[src/rtl/multicycle_control_if.sv]
// Bundle between the multi-cycle sequencer and the datapath: instruction fields
// and status flags in, datapath/memory control strobes out.
interface multicycle_control_if;
  logic [6:0] op;
  logic [2:0] func3;
  logic [6:0] func7;
  logic       alu_zero;
  logic       mem_ready;
  logic       mem_req;
  logic       mem_write;
  logic       adr_src;
  logic       ir_write;
  logic       pc_write;
  logic       reg_write;
  logic [1:0] alu_src_a;
  logic [1:0] alu_src_b;
  logic [2:0] alu_control;
  logic [1:0] imm_source;
  logic [1:0] result_src;
  logic       instr_done;
  logic       illegal;

  modport master (
    input  op, func3, func7, alu_zero, mem_ready,
    output mem_req, mem_write, adr_src, ir_write, pc_write, reg_write,
           alu_src_a, alu_src_b, alu_control, imm_source, result_src,
           instr_done, illegal
  );

  modport slave (
    output op, func3, func7, alu_zero, mem_ready,
    input  mem_req, mem_write, adr_src, ir_write, pc_write, reg_write,
           alu_src_a, alu_src_b, alu_control, imm_source, result_src,
           instr_done, illegal
  );
endinterface

[src/rtl/multicycle_control.sv]
// Moore sequencer for the multi-cycle RV32I core. Outputs are registered from the
// next state; only ir_write, pc_write and the store-completion pulse follow inputs.
module multicycle_control (
  input  logic                 clk,
  input  logic                 rst_n,
  multicycle_control_if.master bus
);
  typedef enum logic [3:0] {
    FETCH   = 4'd0,
    DECODE  = 4'd1,
    MEM_ADR = 4'd2,
    MEM_RD  = 4'd3,
    MEM_WB  = 4'd4,
    MEM_WR  = 4'd5,
    EXEC_R  = 4'd6,
    EXEC_I  = 4'd7,
    ALU_WB  = 4'd8,
    BEQ     = 4'd9,
    ILLEGAL = 4'd10
  } state_t;

  localparam logic [6:0] OP_LW = 7'b0000011;
  localparam logic [6:0] OP_SW = 7'b0100011;
  localparam logic [6:0] OP_R  = 7'b0110011;
  localparam logic [6:0] OP_I  = 7'b0010011;
  localparam logic [6:0] OP_BR = 7'b1100011;

  localparam logic [2:0] ALU_ADD  = 3'b000;
  localparam logic [2:0] ALU_SUB  = 3'b001;
  localparam logic [2:0] ALU_AND  = 3'b010;
  localparam logic [2:0] ALU_OR   = 3'b011;
  localparam logic [2:0] ALU_SLT  = 3'b101;
  localparam logic [2:0] ALU_NONE = 3'b111;

  function automatic logic [2:0] alu_sel(input logic [2:0] f3, input logic sub_en);
    logic [2:0] sel;
    case (f3)
      3'b000:  sel = sub_en ? ALU_SUB : ALU_ADD;
      3'b010:  sel = ALU_SLT;
      3'b110:  sel = ALU_OR;
      3'b111:  sel = ALU_AND;
      default: sel = ALU_NONE;
    endcase
    return sel;
  endfunction

  function automatic logic r_legal(input logic [6:0] f7, input logic [2:0] f3);
    logic ok;
    case ({f7, f3})
      {7'b0000000, 3'b000}, {7'b0100000, 3'b000}, {7'b0000000, 3'b010},
      {7'b0000000, 3'b110}, {7'b0000000, 3'b111}: ok = 1'b1;
      default: ok = 1'b0;
    endcase
    return ok;
  endfunction

  function automatic logic i_legal(input logic [2:0] f3);
    logic ok;
    case (f3)
      3'b000, 3'b010, 3'b110, 3'b111: ok = 1'b1;
      default: ok = 1'b0;
    endcase
    return ok;
  endfunction

  state_t     state_r, next_state_s;
  logic       store_r;
  logic       fetch_r, fetch_s;
  logic       beq_r, beq_s;
  logic       memwr_r, memwr_s;
  logic       done_r, done_s;
  logic       mem_req_r, mem_req_s;
  logic       mem_write_r, mem_write_s;
  logic       adr_src_r, adr_src_s;
  logic       reg_write_r, reg_write_s;
  logic [1:0] alu_src_a_r, alu_src_a_s;
  logic [1:0] alu_src_b_r, alu_src_b_s;
  logic [2:0] alu_control_r, alu_control_s;
  logic [1:0] imm_source_r, imm_source_s;
  logic [1:0] result_src_r, result_src_s;
  logic       illegal_r, illegal_s;

  // Next-state selection; fetch only advances once its request has been issued.
  always_comb begin
    next_state_s = state_r;
    case (state_r)
      FETCH:   next_state_s = (fetch_r && bus.mem_ready) ? DECODE : FETCH;
      DECODE: begin
        if (bus.op == OP_LW || bus.op == OP_SW) begin
          next_state_s = MEM_ADR;
        end else if (bus.op == OP_R) begin
          next_state_s = r_legal(bus.func7, bus.func3) ? EXEC_R : ILLEGAL;
        end else if (bus.op == OP_I) begin
          next_state_s = i_legal(bus.func3) ? EXEC_I : ILLEGAL;
        end else if (bus.op == OP_BR && bus.func3 == 3'b000) begin
          next_state_s = BEQ;
        end else begin
          next_state_s = ILLEGAL;
        end
      end
      MEM_ADR: next_state_s = store_r ? MEM_WR : MEM_RD;
      MEM_RD:  next_state_s = bus.mem_ready ? MEM_WB : MEM_RD;
      MEM_WR:  next_state_s = bus.mem_ready ? FETCH : MEM_WR;
      EXEC_R:  next_state_s = ALU_WB;
      EXEC_I:  next_state_s = ALU_WB;
      MEM_WB:  next_state_s = FETCH;
      ALU_WB:  next_state_s = FETCH;
      BEQ:     next_state_s = FETCH;
      ILLEGAL: next_state_s = ILLEGAL;
      default: next_state_s = ILLEGAL;
    endcase
  end

  // Output values for the state being entered; MEM_ADR and EXEC are only entered from DECODE.
  always_comb begin
    fetch_s = 1'b0;  beq_s = 1'b0;  memwr_s = 1'b0;  done_s = 1'b0;
    mem_req_s = 1'b0;  mem_write_s = 1'b0;  adr_src_s = 1'b0;  reg_write_s = 1'b0;
    alu_src_a_s = 2'b00;  alu_src_b_s = 2'b00;  alu_control_s = ALU_NONE;
    imm_source_s = 2'b00;  result_src_s = 2'b00;  illegal_s = 1'b0;
    case (next_state_s)
      FETCH: begin
        fetch_s = 1'b1;  mem_req_s = 1'b1;  alu_src_b_s = 2'b10;
        alu_control_s = ALU_ADD;  result_src_s = 2'b10;
      end
      DECODE: begin
        alu_src_a_s = 2'b01;  alu_src_b_s = 2'b01;  imm_source_s = 2'b10;
        alu_control_s = ALU_ADD;
      end
      MEM_ADR: begin
        alu_src_a_s = 2'b10;  alu_src_b_s = 2'b01;  alu_control_s = ALU_ADD;
        imm_source_s = (bus.op == OP_SW) ? 2'b01 : 2'b00;
      end
      MEM_RD: begin
        mem_req_s = 1'b1;  adr_src_s = 1'b1;
      end
      MEM_WB: begin
        result_src_s = 2'b01;  reg_write_s = 1'b1;  done_s = 1'b1;
      end
      MEM_WR: begin
        memwr_s = 1'b1;  mem_req_s = 1'b1;  mem_write_s = 1'b1;  adr_src_s = 1'b1;
      end
      EXEC_R: begin
        alu_src_a_s = 2'b10;  alu_src_b_s = 2'b00;
        alu_control_s = alu_sel(bus.func3, bus.func7 == 7'b0100000);
      end
      EXEC_I: begin
        alu_src_a_s = 2'b10;  alu_src_b_s = 2'b01;  imm_source_s = 2'b00;
        alu_control_s = alu_sel(bus.func3, 1'b0);
      end
      ALU_WB: begin
        result_src_s = 2'b00;  reg_write_s = 1'b1;  done_s = 1'b1;
      end
      BEQ: begin
        beq_s = 1'b1;  alu_src_a_s = 2'b10;  alu_src_b_s = 2'b00;
        alu_control_s = ALU_SUB;  result_src_s = 2'b00;  done_s = 1'b1;
      end
      ILLEGAL: illegal_s = 1'b1;
      default: illegal_s = 1'b1;
    endcase
  end

  // State, latched load/store flavour and registered outputs.
  always_ff @(posedge clk or negedge rst_n) begin
    if (!rst_n) begin
      state_r <= FETCH;  store_r <= 1'b0;
      fetch_r <= 1'b0;  beq_r <= 1'b0;  memwr_r <= 1'b0;  done_r <= 1'b0;
      mem_req_r <= 1'b0;  mem_write_r <= 1'b0;  adr_src_r <= 1'b0;  reg_write_r <= 1'b0;
      alu_src_a_r <= 2'b00;  alu_src_b_r <= 2'b00;  alu_control_r <= ALU_NONE;
      imm_source_r <= 2'b00;  result_src_r <= 2'b00;  illegal_r <= 1'b0;
    end else begin
      state_r <= next_state_s;
      store_r <= (state_r == DECODE) ? (bus.op == OP_SW) : store_r;
      fetch_r <= fetch_s;  beq_r <= beq_s;  memwr_r <= memwr_s;  done_r <= done_s;
      mem_req_r <= mem_req_s;  mem_write_r <= mem_write_s;
      adr_src_r <= adr_src_s;  reg_write_r <= reg_write_s;
      alu_src_a_r <= alu_src_a_s;  alu_src_b_r <= alu_src_b_s;
      alu_control_r <= alu_control_s;  imm_source_r <= imm_source_s;
      result_src_r <= result_src_s;  illegal_r <= illegal_s;
    end
  end

  assign bus.mem_req     = mem_req_r;
  assign bus.mem_write   = mem_write_r;
  assign bus.adr_src     = adr_src_r;
  assign bus.reg_write   = reg_write_r;
  assign bus.alu_src_a   = alu_src_a_r;
  assign bus.alu_src_b   = alu_src_b_r;
  assign bus.alu_control = alu_control_r;
  assign bus.imm_source  = imm_source_r;
  assign bus.result_src  = result_src_r;
  assign bus.illegal     = illegal_r;
  // Handshake-completion strobes; all source flags are cleared by reset.
  assign bus.ir_write    = fetch_r & bus.mem_ready;
  assign bus.pc_write    = (fetch_r & bus.mem_ready) | (beq_r & bus.alu_zero);
  assign bus.instr_done  = done_r | (memwr_r & bus.mem_ready);
endmodule

[src/flat_wrapper.sv]
// flat-port wrapper written by rule: the top's interface ports become plain ports
module multicycle_control_flat 
  (clk, rst_n, bus_op, bus_func3, bus_func7, bus_alu_zero, bus_mem_ready, bus_mem_req, bus_mem_write, bus_adr_src, bus_ir_write, bus_pc_write, bus_reg_write, bus_alu_src_a, bus_alu_src_b, bus_alu_control, bus_imm_source, bus_result_src, bus_instr_done, bus_illegal);
  multicycle_control_if bus_i ();
  input  logic clk;
  input  logic rst_n;
  input wire logic [$bits(bus_i.op)-1:0] bus_op;
  input wire logic [$bits(bus_i.func3)-1:0] bus_func3;
  input wire logic [$bits(bus_i.func7)-1:0] bus_func7;
  input wire logic [$bits(bus_i.alu_zero)-1:0] bus_alu_zero;
  input wire logic [$bits(bus_i.mem_ready)-1:0] bus_mem_ready;
  output wire logic [$bits(bus_i.mem_req)-1:0] bus_mem_req;
  output wire logic [$bits(bus_i.mem_write)-1:0] bus_mem_write;
  output wire logic [$bits(bus_i.adr_src)-1:0] bus_adr_src;
  output wire logic [$bits(bus_i.ir_write)-1:0] bus_ir_write;
  output wire logic [$bits(bus_i.pc_write)-1:0] bus_pc_write;
  output wire logic [$bits(bus_i.reg_write)-1:0] bus_reg_write;
  output wire logic [$bits(bus_i.alu_src_a)-1:0] bus_alu_src_a;
  output wire logic [$bits(bus_i.alu_src_b)-1:0] bus_alu_src_b;
  output wire logic [$bits(bus_i.alu_control)-1:0] bus_alu_control;
  output wire logic [$bits(bus_i.imm_source)-1:0] bus_imm_source;
  output wire logic [$bits(bus_i.result_src)-1:0] bus_result_src;
  output wire logic [$bits(bus_i.instr_done)-1:0] bus_instr_done;
  output wire logic [$bits(bus_i.illegal)-1:0] bus_illegal;
  assign bus_i.op = bus_op;
  assign bus_i.func3 = bus_func3;
  assign bus_i.func7 = bus_func7;
  assign bus_i.alu_zero = bus_alu_zero;
  assign bus_i.mem_ready = bus_mem_ready;
  assign bus_mem_req = bus_i.mem_req;
  assign bus_mem_write = bus_i.mem_write;
  assign bus_adr_src = bus_i.adr_src;
  assign bus_ir_write = bus_i.ir_write;
  assign bus_pc_write = bus_i.pc_write;
  assign bus_reg_write = bus_i.reg_write;
  assign bus_alu_src_a = bus_i.alu_src_a;
  assign bus_alu_src_b = bus_i.alu_src_b;
  assign bus_alu_control = bus_i.alu_control;
  assign bus_imm_source = bus_i.imm_source;
  assign bus_result_src = bus_i.result_src;
  assign bus_instr_done = bus_i.instr_done;
  assign bus_illegal = bus_i.illegal;
  multicycle_control u_core (.clk(clk), .rst_n(rst_n), .bus(bus_i));
endmodule
[config.mk]
export PLATFORM = ihp-sg13g2
export DESIGN_NAME = multicycle_control_flat
export DESIGN_NICKNAME = d
export VERILOG_FILES = /design/src/rtl/multicycle_control_if.sv /design/src/rtl/multicycle_control.sv /design/src/flat_wrapper.sv
export SDC_FILE = /design/constraint.sdc
export NUM_CORES = 1
export LEC_CHECK = 0
export ABC_CLOCK_PERIOD_IN_PS = 3800
export BUFFER_PORTS_ARGS = -buffer_cell sg13g2_buf_2
export CAP_MARGIN = 20
export CORE_AREA = 18 18 81 84
export CTS_CLUSTER_DIAMETER = 60
export DETAILED_ROUTE_END_ITERATION = 10
export DIE_AREA = 0 0 99 102
export PLACE_DENSITY_LB_ADDON = 0.25
export RECOVER_POWER = 100
export SYNTH_ARGS = -nofsm -noshare
export SYNTH_HDL_FRONTEND = slang
export SYNTH_SLANG_ARGS = --single-unit
[constraint.sdc]
create_clock -name clk -period 3.8 [get_ports clk]
set_clock_uncertainty 0.15 [all_clocks]
set_input_delay 0.19 -clock clk [delete_from_list [all_inputs] [get_ports clk]]
set_output_delay 0.19 -clock clk [all_outputs]
set_load 0.02 [all_outputs]
# ---- After elaboration in Yosys (flattened, before gate mapping)
# Index checks and enable logic that the tools add are counted.
dict set report totals {
  reg_bits 24
  inputBits 21
  out_inout_bits 19
  word_cells 107
}
dict set report op_classes {
  n_eq_ne 31
  muxes 37
  bitwise 5
  reduce_logical 19
}
# operator count
set op_table {}
lappend op_table {{$pmux 3 s4} 3}
lappend op_table {{$eq 4x3->1 const B} 8}
lappend op_table {{$pmux 4 s7} 1}
lappend op_table {{$eq 7x6->1 const B} 3}
lappend op_table {{$eq 10x3->1 const B} 2}
lappend op_table {{$mux 1} 20}
lappend op_table {{$mux 4} 5}
lappend op_table {{$eq 4x2->1 const B} 4}
lappend op_table {{$eq 4x4->1 const B} 4}
lappend op_table {{$pmux 2 s2} 4}
lappend op_table {{$reduce_or 3->1} 5}
lappend op_table {{$eq 10x2->1 const B} 1}
lappend op_table {{$eq 10x9->1 const B} 1}
lappend op_table {{$logic_not 10->1} 1}
lappend op_table {{$reduce_or 10->1} 1}
lappend op_table {{$mux 3} 3}
lappend op_table {{$eq 4x1->1 const B} 2}
lappend op_table {{$logic_not 4->1} 2}
lappend op_table {{$reduce_or 4->1} 2}
lappend op_table {{$eq 7x2->1 const B} 1}
lappend op_table {{$eq 7x5->1 const B} 1}
lappend op_table {{$eq 7x7->1 const B} 1}
lappend op_table {{$eq 3x3->1 const B} 2}
lappend op_table {{$reduce_or 2->1} 3}
lappend op_table {{8 further kinds} 12}

# ---- Depth between registers and ports, before layout
# Gate-level depths: netlist of run 1.
dict set report depth {
  depth_word 15
  mapped_depth 7
  mapped_depth_nobuf 6
}

# ---- Worst setup path before layout of run 1
# Ideal clock, no wire load.
dict set report synth_timing {
  kind {input to register}
  start {in bus_op[3]}
  end {reg u_core.store_r}
  setup_ns 0.133
  arrival_ns 1.024
  path_slack_ns 2.493
  stages 6
  path_buffers 0
  path_cell_list {inv_2 > nand4_1 > o21ai_1 > a21o_2 > nand4_1 > o21ai_1}
}
dict set report synth_via {
  elab_chain_cells 1
}
# item line_no
set synth_rtl {}
lappend synth_rtl {{start, declared} flat_wrapper.sv:7} ;# input wire logic [$bits(bus_i.op)-1:0] bus_op;
lappend synth_rtl {{$eq 7x6->1} multicycle_control.sv:172} ;# store_r <= (state_r == DECODE) ? (bus.op == OP_SW) : store_r;
lappend synth_rtl {{end signal, assigned} multicycle_control.sv:172}
lappend synth_rtl {{end, declared} multicycle_control.sv:67} ;# logic store_r;
# Every way passes these cells.
# A chain may end at the register's enable or synchronous reset.

# ---- Worst setup path after layout of run 1
dict set report layout_timing {
  start {reg u_core.state_r[2]}
  end {reg u_core.illegal_r (netlist: u_core.bus.illegal)}
}
dict set report layout_via {
  elab_chain_cells 6
}
# item line_no
set layout_rtl {}
lappend layout_rtl {{start, declared} multicycle_control.sv:66} ;# state_t state_r, next_state_s;
lappend layout_rtl {{start signal, assigned} multicycle_control.sv:171} ;# state_r <= next_state_s;
lappend layout_rtl {{$eq 4x3->1 / $eq 4x4->1 (equally long branches)} multicycle_control.sv:86} ;# case (state_r)
lappend layout_rtl {{$reduce_or 3->1 (no source line) / $reduce_or 2->1 (equally long branches)} n/a}
lappend layout_rtl {{$pmux 4 s7 (*)} multicycle_control.sv:86}
lappend layout_rtl {{$eq 4x1->1 (tied with other cells)} multicycle_control.sv:120} ;# case (next_state_s)
lappend layout_rtl {{$reduce_or 10->1 (no source line) (*)} n/a}
lappend layout_rtl {{$mux 1 (*)} multicycle_control.sv:120}
lappend layout_rtl {{named net u_core.illegal_s} multicycle_control.sv:81} ;# logic illegal_r, illegal_s;
lappend layout_rtl {{end signal, assigned} multicycle_control.sv:178} ;# result_src_r <= result_src_s; illegal_r <= illegal_s;
lappend layout_rtl {{end, declared} multicycle_control.sv:81}
# The timed path passes the listed nets; every way through them passes the cells marked *.

==> results of run 1 <==
## cells in the mapped netlist, types with 3 or more instances
library cell / n
and2_1: 4
nor2_1: 13
or2_1: 5
dfrbpq_1: 21
buf_1: 3
nand2_1: 14
a21oi_1: 7
a21o_1: 4
nor2b_1: 8
nand3_1: 6
a22oi_1: 5
o21ai_1: 11
inv_1: 11
## layer usage
| layer | vias up | GRT usage, % | part of all wire (%) | wire length, um |
|---|---|---|---|---|
| Metal1 | 551 | - | - | - |
| Metal2 | 438 | 15.23 | 50 | 2005 |
| Metal5 | - | 0 | 0 | 0 |
| Metal4 | 0 | 0 | 4.9 | 198 |
| Metal3 | 38 | 9.253 | 45 | 1836 |
## logic make-up (layout without fill, tap and decap cells)
| family | after synthesis | count (layout) | share of synthesized area, % |
|---|---|---|---|
| flops | 21 | 21 | 50.67 |
| mux | 1 | 1 | 0.8937 |
| compound gates | 31 | 31 | 16.08 |
| buf+inv | 16 | 62 | 5.094 |
| simple gates | 62 | 62 | 27.26 |
## final timing paths
| path | startpoint | end | slack (ns) | depth (start not counted) |
|---|---|---|---|---|
| max | u_core.state_r[2] | u_core.bus.illegal | 2.09 | 7 |
| min | bus_op[5] | u_core.bus.imm_source[0] | 0.05 | 3 |
| max reg2reg | u_core.state_r[2] | u_core.bus.illegal | 2.09 | 7 |
| min reg2reg | u_core.store_r | u_core.store_r | 0.17 | 2 |
| max in group asynchronous | rst_n | u_core.bus.alu_src_a[1] | 3.06 | 2 |
| min in group asynchronous | rst_n | u_core.state_r[2] | 0.14 | 1 |
## sequential cells by signal (all words and copies together), names as in the netlist, 2 cells and up
register                flops
u_core.state_r              4
u_core.bus.alu_src_b        2
u_core.bus.alu_control      3
u_core.bus.imm_source       2
## per-stage QoR
step,instances,util [%]
floorplan,131,-
global placement,169,59.10
CTS,177,60.63
detailed placement,169,59.10
finish,177,59.55
global route,177,59.55
## worst register-to-register path, stage delays in order (launching register included)
cell,delay (ns)
dfrbpq_1,0.19
buf_1,0.14
nor2_1,0.21
nand2_1,0.18
nor2_1,0.22
a22oi_1,0.17
nand4_1,0.18
and3_1,0.15
## power by group
| part | internal [mW] | switching [mW] |
|---|---|---|
| sequential | 0.410 | 0.0247 |
| clock | 0.0286 | 0.0456 |
| combinational | 0.110 | 0.181 |
## final cells by class
cell class / count / area, um^2 / share of cell area [%]
Clock buffer: 5 / 45.36 / 1.900
Clock inverter: 3 / 16.33 / 0.6839
Inverter: 12 / 67.13 / 2.812
Multi-Input combinational cell: 94 / 890.9 / 37.31
Sequential cell: 21 / 1029 / 43.08
Timing Repair Buffer: 42 / 339.3 / 14.21
==> impl_results.md, run 1 <==
- VDD IR max: 1.465 mV
- Crit Path Class: flop to flop
- Max-fanout violation count: 0
- Vias in the first global route: 1070
- Commonest non-fill, non-tap cells in the layout: 24 x buf_2, 23 x buf_1, 21 x dfrbpq_1
- DRT Wirelength: 4.041 mm
- Final Cell Area: 0.002388 mm^2
- Dpl cell area: 0.002370 mm^2
- Post-synthesis sequential area ratio: 50.67%
- Die Y: 102 um
- Worst-Skew Late Latency: 0.20 ns
- Clock Sinks: 21
- Max cap viols: 0
- First-pass GRT wire length: 6.588 mm
- Mapped Nets: 152
- Share of the synthesized area in the top cell type: 50.67%
- PortBufs: 39
- Critical Path Max Stage Delay: 0.22 ns
- PnR Total Power: 799.8 uW
- Top cells by area, synth: dfrbpq_1 51%, nand2_1 5.0%, o21ai_1 4.9%, nor2_1 4.6%, nor2b_1 3.6%
- Setup bufs post-CTS: 0
- Initial Util: 50.63%
- YS warnings: 1
- Drt wl/cell: 22.83 um
- # resized after CTS: 0
- IO Count: 40
- Slew @ Worst Pin: 0.3150 ns
- Std cell rows: 17
- Number of tapcells: 0
- Top cell type by total area after synthesis: dfrbpq_1
- Commonest non-fill, non-tap cell in the layout: buf_2
- RSZ-0062 raised after global routing: false
- Fmax: 0.5865 GHz
- Detail Route Antenna Nets: 0
- Largest net degree at the start of global routing: 9
- Placement Setup Slack: 2.195 ns
- Critical path peak fanout: 8
- Fillers: 247
- Grt ovf: 0
- Via/cell ratio: 5.802
- CP endpoint kind: flop
- CP max-delay cell: nor2_1
- Family with the most delay on the worst path: simple AND/OR/NAND/NOR gates
- Count of cell types in the netlist: 27
- GRT Overall Usage: 5.976%
- Initial antenna violation count: 0
- Max H-tree Level: 2
- Critical Path AT: 1.63 ns
- Pins over their slew limit: 0
- Root Driver: buf_2
- Die area: 0.01010 mm^2
- Hold-fix buffers, CTS: 0
- Diode count: 0
- Slew margin rel.: 87.44%
- PwrDens: 335.0 mW/mm^2
- CP dominant cell by count: nor2_1
- Core Area: 0.004010 mm^2
- Nets@finish: 197
- CP startpoint kind: flop
- Hold Violations, Final: 0
- Hold/Removal Path Class: input pin to flop
- Period minus WS final: 1.705 ns
- Clock Tree Buf Depth: 2
- Ys flop type: dfrbpq_1
- DP Wirelength: 3.326 mm
- Initial DRC count: 143
- Reg clk slew, reported paths: 0.07 ns
- Cell count after synthesis: 131
- Post-route DRC: 0
- Status: finished clean
- Buffers and inverters on the worst path: 1
- Share of layout cells above drive strength 1: 15.82%
- Pleak: 106.0 nW
- Req. time, crit path: 3.72 ns
- Syn Std Cell Area: 0.002030 mm^2
- Crit path cell chain: buf_1 > nor2_1 > nand2_1 > nor2_1 > a22oi_1 > nand4_1 > and3_1
- Area Overhead vs Synth: 17.60%
- Hold_ws: 0.05324 ns
- Die X: 99 um
- Final worst slack: 2.095 ns
- Fin crit share: 44.87%
- CTS Buf Count: 5
- # setup viols final: 0
- Router iterations before antenna repair: 4
- Total negative slack: 0 ns
- CTS tree: built
- Vias: 1027
- Gpl congestion: 0.5570
- #FFs+latches synth: 21
- Synthesized area per cell: 15.50 um^2
Note: power is estimated with default switching activity, not from simulation.
==> inputs of run 2 (changes only) <==
Settings changed: ABC_CLOCK_PERIOD_IN_PS 3800 to 1400, CORE_AREA 18 18 81 84 to unset, CORE_UTILIZATION set to 46, DIE_AREA 0 0 99 102 to unset.
Clock period 3.8 ns to 1.4 ns, I/O delays scaled along.
==> impl_results.md, run 2 (synthesized netlist as in run 1, its figures left out) <==
- CP max-delay cell: dlygate4sd3_1 (was nor2_1)
- First-pass GRT wire length: 7.128 mm (was 6.588 mm)
- Util after Layout: 62.69% (was 59.55%)
- Reg clk slew, reported paths: 0.06 ns (was 0.07 ns)
- Critical path peak fanout: 4 (was 8)
- Die area: 0.01029 mm^2 (was 0.01010 mm^2)
- Router iterations before antenna repair: 4 (unchanged)
- Drt wl/cell: 21.78 um (was 22.83 um)
- PortBufs: 39 (unchanged)
- Metal4 routed WL: 191 um (was 198 um)
- Nets@finish: 221 (was 197)
- Critical path origin: bus_func3[0] (was u_core.state_r[2])
- Register area: 0.001034 mm^2 (was 0.001029 mm^2)
- GRT Overall Usage: 6.176% (was 5.976%)
- Final std cells w/o fill: 201 (was 177)
- Hold_sp: bus_func3[2] (was bus_op[5])
- GR Metal4 Demand/Resource: 0.3758% (was 0%)
- Post-route DRC: 0 (unchanged)
- Final Cell Area: 0.002649 mm^2 (was 0.002388 mm^2)
- DRT Wirelength: 4.378 mm (was 4.041 mm)
- Vias in the first global route: 1149 (was 1070)
- Initial antenna violation count: 0 (unchanged)
- Fillers: 252 (was 247)
- Number of tapcells: 0 (unchanged)
- Fmax: 0.7513 GHz
- Area Overhead vs Synth: 30.47% (was 17.60%)
- PnR Total Power: 2.317 mW (was 799.8 uW)
- Commonest non-fill, non-tap cells in the layout: 37 x buf_1, 29 x buf_2, 18 x dfrbpq_1 (was 24 x buf_2, 23 x buf_1, 21 x dfrbpq_1)
- FF-to-FF path depth: 8 (was 7)
- Worst-Skew Late Latency: 0.20 ns (about the same)
- Buffers and inverters on the worst path: 2 (was 1)
- R2R Path End: u_core.bus.alu_src_b[0] (was u_core.bus.illegal)
- Hold Violations, Final: 0 (unchanged)
- Max FFs per register: 4 (unchanged)
- Critical Path AT: 1.24 ns (was 1.63 ns)
- Commonest non-fill, non-tap cell in the layout: buf_1 (was buf_2)
- # setup viols final: 0 (unchanged)
- Placed insts: 184 (was 169)
- CTS Buf Count: 5 (unchanged)
- Via/cell ratio: 5.672 (was 5.802)
- Max cap viols: 0 (unchanged)
- Family with the most delay on the worst path: compound AO/OA/AOI/OAI gates (was simple AND/OR/NAND/NOR gates)
- Share of layout cells above drive strength 1: 21.89% (was 15.82%)
- Largest net degree at the start of global routing: 9 (unchanged)
- Slew @ Worst Pin: 0.2511 ns (was 0.3150 ns)
- Worst Hold Path EP: u_core.bus.alu_control[1] (was u_core.bus.imm_source[0])
- Initial DRC count: 98 (was 143)
- Die Y: 101.4 um (was 102 um)
- Grt peak-use layer: Metal2 (unchanged)
- Core Area: 0.004226 mm^2 (was 0.004010 mm^2)
- DR WL Metal3: 1.957 mm (was 1.836 mm)
- Detail Route Antenna Nets: 0 (unchanged)
- Hold/Removal Path Class: input pin to flop (unchanged)
- Area of the multi-input gates: 916.3 um^2 (was 890.9 um^2)
- Hold path depth: 3 (unchanged)
- Diode count: 0 (unchanged)
- IO Count: 40 (unchanged)
- Std cell rows: 17 (unchanged)
- Total negative slack: 0 ns (unchanged)
- Req. time, crit path: 1.31 ns (was 3.72 ns)
- Flop-to-flop setup slack: 0.08 ns (was 2.09 ns)
- Critical Path Max Stage Delay: 0.36 ns (was 0.22 ns)
- Grt ovf: 0 (unchanged)
- Max H-tree Level: 2 (unchanged)
- Period minus WS final: 1.331 ns
- Vias: 1140 (was 1027)
- Fin crit share: 95.07%
- CP startpoint kind: input pin (was flop)
- Pins over their slew limit: 0 (unchanged)
- Root Driver: buf_2 (unchanged)
- Status: finished clean (unchanged)
- PwrDens: 874.7 mW/mm^2 (was 335.0 mW/mm^2)
- VDD IR max: 5.810 mV (was 1.465 mV)
- Largest reg by FF count: u_core.state_r (unchanged)
- Gpl congestion: 0.5649 (was 0.5570)
- Crit Path Class: input pin to flop (was flop to flop)
- Slew margin rel.: 89.99% (was 87.44%)
- Metal2 WL: 2.229 mm (was 2.005 mm)
- Die X: 101.4 um (was 99 um)
- Dpl cell area: 0.002478 mm^2 (was 0.002370 mm^2)
- Reg-to-Reg Start: u_core.state_r[2] (unchanged)
- Max-fanout violation count: 0 (unchanged)
- GR Util Metal2: 16.25% (was 15.23%)
- CTS tree: built (unchanged)
- Crit path cell chain: dlygate4sd3_1 > buf_2 > nor2_1 > o21ai_1 > a21oi_2 > a21o_2 > nand3_1 > a221oi_1 (was buf_1 > nor2_1 > nand2_1 > nor2_1 > a22oi_1 > nand4_1 > and3_1)
- Metal3 Resource Use GR: 9.119% (was 9.253%)
- Pleak: 108.6 nW (was 106.0 nW)
- CP endpoint kind: flop (unchanged)
- Clock Tree Buf Depth: 2 (unchanged)
- DP Wirelength: 3.447 mm (was 3.326 mm)
- Clock Sinks: 21 (unchanged)
- Initial Util: 48.05% (was 50.63%)
==> run 2: changes by cell type in the layout (fill, tap and decap cells not counted), sizes merged <==
cell and change:
buf +19, dlygate4sd3 +5
==> run 2: report_power, final <==
part | switching [mW] | total [mW] | internal (mW)
combinational | 0.534 | 0.923 | 0.389
clock | 0.127 | 0.205 | 0.0777
sequential | 0.0687 | 1.19 | 1.12
total | 0.730 | 2.32 | 1.59
==> run 2: worst min-delay path: cells and delay by family <==
kind	cells	cell delay (ns)
compound gates	1	0.07
buf+inv	1	0.06
simple gates	1	0.12
==> run 2: per-stage QoR <==
stage	setup slack (ns)	hold slack [ns]
2_1_floorplan	0.1100	0.01701
3_3_place_gp	0.09948	0.1412
3_5_place_dp	0.02589	0.1401
4_1_cts	0.04445	0.01463
5_1_grt	-0.02398	0.01960
6_report	0.06904	0.02327
==> run 2: worst max-delay path by stage <==
stage | endpoint | cells after the start
finish | u_core.bus.alu_control[0] | 8
global route | u_core.bus.alu_control[0] | 7
CTS | u_core.bus.illegal | 7
detailed placement | u_core.bus.illegal | 7
global placement | u_core.bus.illegal | 7
floorplan | u_core.store_r | 6
==> run 2: area by class of cell <==
cell class	count	area share, %
sequential	21	39.04
multi-input combinational	94	34.59
timing repair buffer	66	21.44
inverter	12	2.603
clock buffer	5	1.712
clock inverter	3	0.6164
==> run 2: what timing repair did <==
item,CTS,global route
setup buffers,0,4
endpoints found under the setup margin,1,10
resized for setup,1,10
pin swaps,0,3
hold buffers,5,0
endpoints found under the hold margin,10,0
gates cloned,0,0
==> run 2: layer usage <==
metal	up-vias	part of all wire, %
Metal1	602	-
Metal2	500	51
Metal3	38	45
Metal4	0	4.4
Metal5	-	0
==> inputs of run 3 (changes only) <==
Settings changed: CTS_CLUSTER_DIAMETER 60 to 30, PLACE_DENSITY_LB_ADDON 0.25 to 0.1.
==> impl_results.md, run 3 (synthesized netlist as in run 1, its figures left out) <==
- Top sig layer: Metal4 (unchanged)
- Share of layout cells above drive strength 1: 20.10% (was 21.89%)
- Nets@finish: 219 (was 221)
- Max FFs per register: 4 (unchanged)
- Crit Path Class: input pin to flop (unchanged)
- Period minus WS final: 1.320 ns (was 1.331 ns)
- PortBufs: 39 (unchanged)
- Commonest non-fill, non-tap cell in the layout: buf_1 (unchanged)
- Diode count: 0 (unchanged)
- IO Count: 40 (unchanged)
- Vias: 1139 (was 1140)
- Fmax: 0.7578 GHz (was 0.7513 GHz)
- Router iterations before antenna repair: 4 (unchanged)
- Area Overhead vs Synth: 29.85% (was 30.47%)
- Final worst slack: 0.08035 ns (was 0.06904 ns)
- Total negative slack: 0 ns (unchanged)
- First-pass GRT wire length: 6.573 mm (was 7.128 mm)
- Largest reg by FF count: u_core.state_r (unchanged)
- Drt wl/cell: 21.59 um (was 21.78 um)
- Die Y: 101.4 um (unchanged)
- Gpl congestion: 0.4957 (was 0.5649)
- Buffers and inverters on the worst path: 2 (unchanged)
- Initial antenna violation count: 0 (unchanged)
- Vias in the first global route: 1007 (was 1149)
- Hold path depth: 5 (was 3)
- Max H-tree Level: 2 (unchanged)
- CP startpoint kind: input pin (unchanged)
- PwrDens: 885.7 mW/mm^2 (was 874.7 mW/mm^2)
- Slew @ Worst Pin: 0.2236 ns (was 0.2511 ns)
- CP max-delay cell: dlygate4sd3_1 (unchanged)
- Number of tapcells: 0 (unchanged)
- Final std cells w/o fill: 199 (was 201)
- GRT Overall Usage: 5.737% (was 6.176%)
- Metal2 WL: 2.377 mm (was 2.229 mm)
- Grt ovf: 0 (unchanged)
- DP Wirelength: 3.415 mm (was 3.447 mm)
- Detail Route Antenna Nets: 0 (unchanged)
- Largest net degree at the start of global routing: 8 (was 9)
- Slew margin rel.: 91.08% (was 89.99%)
- CTS Buf Count: 5 (unchanged)
- Via/cell ratio: 5.724 (was 5.672)
- Commonest non-fill, non-tap cells in the layout: 39 x buf_1, 24 x buf_2, 18 x dfrbpq_1 (was 37 x buf_1, 29 x buf_2, 18 x dfrbpq_1)
- Critical Path AT: 1.22 ns (was 1.24 ns)
- Hold Violations, Final: 0 (unchanged)
- Root Driver: buf_2 (unchanged)
- Initial DRC count: 79 (was 98)
- CTS tree: built (unchanged)
- Std cell rows: 17 (unchanged)
- Pleak: 109.4 nW (was 108.6 nW)
- Max cap viols: 0 (unchanged)
- Core Area: 0.004226 mm^2 (unchanged)
- R2R Path End: u_core.bus.mem_req (was u_core.bus.alu_src_b[0])
- Critical Path Max Stage Delay: 0.36 ns (about the same)
- Status: finished clean (unchanged)
- Pins over their slew limit: 0 (unchanged)
- Reg-to-Reg Start: u_core.state_r[1] (was u_core.state_r[2])
- Fillers: 248 (was 252)
- Worst path depth: 8 (unchanged)
- Worst-Skew Late Latency: 0.20 ns (about the same)
- PnR Total Power: 2.335 mW (was 2.317 mW)
- Req. time, crit path: 1.30 ns (was 1.31 ns)
- Clock Tree Buf Depth: 2 (unchanged)
- Family with the most delay on the worst path: compound AO/OA/AOI/OAI gates (unchanged)
- Flop-to-flop setup slack: 0.08 ns (about the same)
- Placed insts: 181 (was 184)
- DR WL Metal3: 1.815 mm (was 1.957 mm)
- Max-fanout violation count: 0 (unchanged)
- # setup viols final: 0 (unchanged)
- Critical path origin: bus_func3[0] (unchanged)
- Placement Setup Slack: 0.04001 ns (was 0.02589 ns)
- Hold/Removal Path Class: input pin to flop (unchanged)
- Setup crit end: u_core.bus.alu_control[0] (unchanged)
- Die area: 0.01029 mm^2 (unchanged)
- DRT Wirelength: 4.297 mm (was 4.378 mm)
- Metal4 routed WL: 105 um (was 191 um)
- VDD IR max: 5.845 mV (was 5.810 mV)
- CP endpoint kind: flop (unchanged)
- Reg clk slew, reported paths: 0.07 ns (was 0.06 ns)
- Die X: 101.4 um (unchanged)
- Clock Sinks: 21 (unchanged)
- Fin crit share: 94.26% (was 95.07%)
- FF-to-FF path depth: 8 (unchanged)
- Crit path cell chain: dlygate4sd3_1 > buf_2 > nor2_2 > o21ai_1 > a21oi_2 > a21o_2 > nand3_1 > a221oi_1 (was dlygate4sd3_1 > buf_2 > nor2_1 > o21ai_1 > a21oi_2 > a21o_2 > nand3_1 > a221oi_1)
- Initial Util: 48.05% (unchanged)
- Critical path peak fanout: 4 (unchanged)
- Post-route DRC: 0 (unchanged)
-- run 3: repair_timing --
action,4_1_cts,5_1_grt
setup endpoints to repair,0,10
resized for setup,0,11
endpoints found under the hold margin,10,0
setup buffers,0,6
hold buffers,5,0
-- run 3: final cells by class --
| class | count | area [um^2] | share of cell area (%) |
|---|---|---|---|
| clock buffer | 5 | 45.36 | 1.721 |
| clock inverter | 3 | 16.33 | 0.6194 |
| inverter | 12 | 67.13 | 2.546 |
| multi-input combinational | 94 | 921.7 | 34.96 |
| sequential | 21 | 1034 | 39.23 |
| timing repair buffer | 64 | 551.6 | 20.92 |
-- run 3: tightest hold or removal path, stage by stage --
cell	delay, ns
buf_2	0.06
or2_1	0.08
nor2_1	0.04
nand3_1	0.06
nor2_1	0.04
-- run 3: per-layer routing --
metal | vias to the layer above | global-route usage (%)
Metal2 | 509 | 16.39
Metal5 | - | 0
Metal3 | 32 | 7.777
Metal1 | 598 | -
Metal4 | 0 | 0
-- run 3: where the power goes --
part           internal (mW)  switching, mW
registers               1.12         0.0661
logic                  0.405          0.537
clock network         0.0778          0.131
total                   1.60          0.733
-- run 3: how the worst min path moves through the flow --
stage                  from                   endpoint  slack [ns]
6_report          bus_op[4]   u_core.bus.imm_source[0]        0.01
3_3_place_gp          rst_n         u_core.bus.mem_req        0.13
2_1_floorplan         rst_n               u_core.beq_r        0.02
5_1_grt        bus_func3[2]  u_core.bus.alu_control[1]       0.008
4_1_cts        bus_func3[2]  u_core.bus.alu_control[1]       0.007
3_5_place_dp          rst_n   u_core.bus.imm_source[1]        0.13
-- run 3: metrics by stage --
step | area, um^2 | util, % | hold slack, ns
after floorplan | 2030 | - | 0.01701
after global placement | 2457 | 58.14 | 0.1265
after detailed placement | 2457 | 58.14 | 0.1282
after CTS | 2600 | 61.53 | 0.006852
after global routing | 2636 | 62.39 | 0.007733
final | 2636 | 62.39 | 0.01385
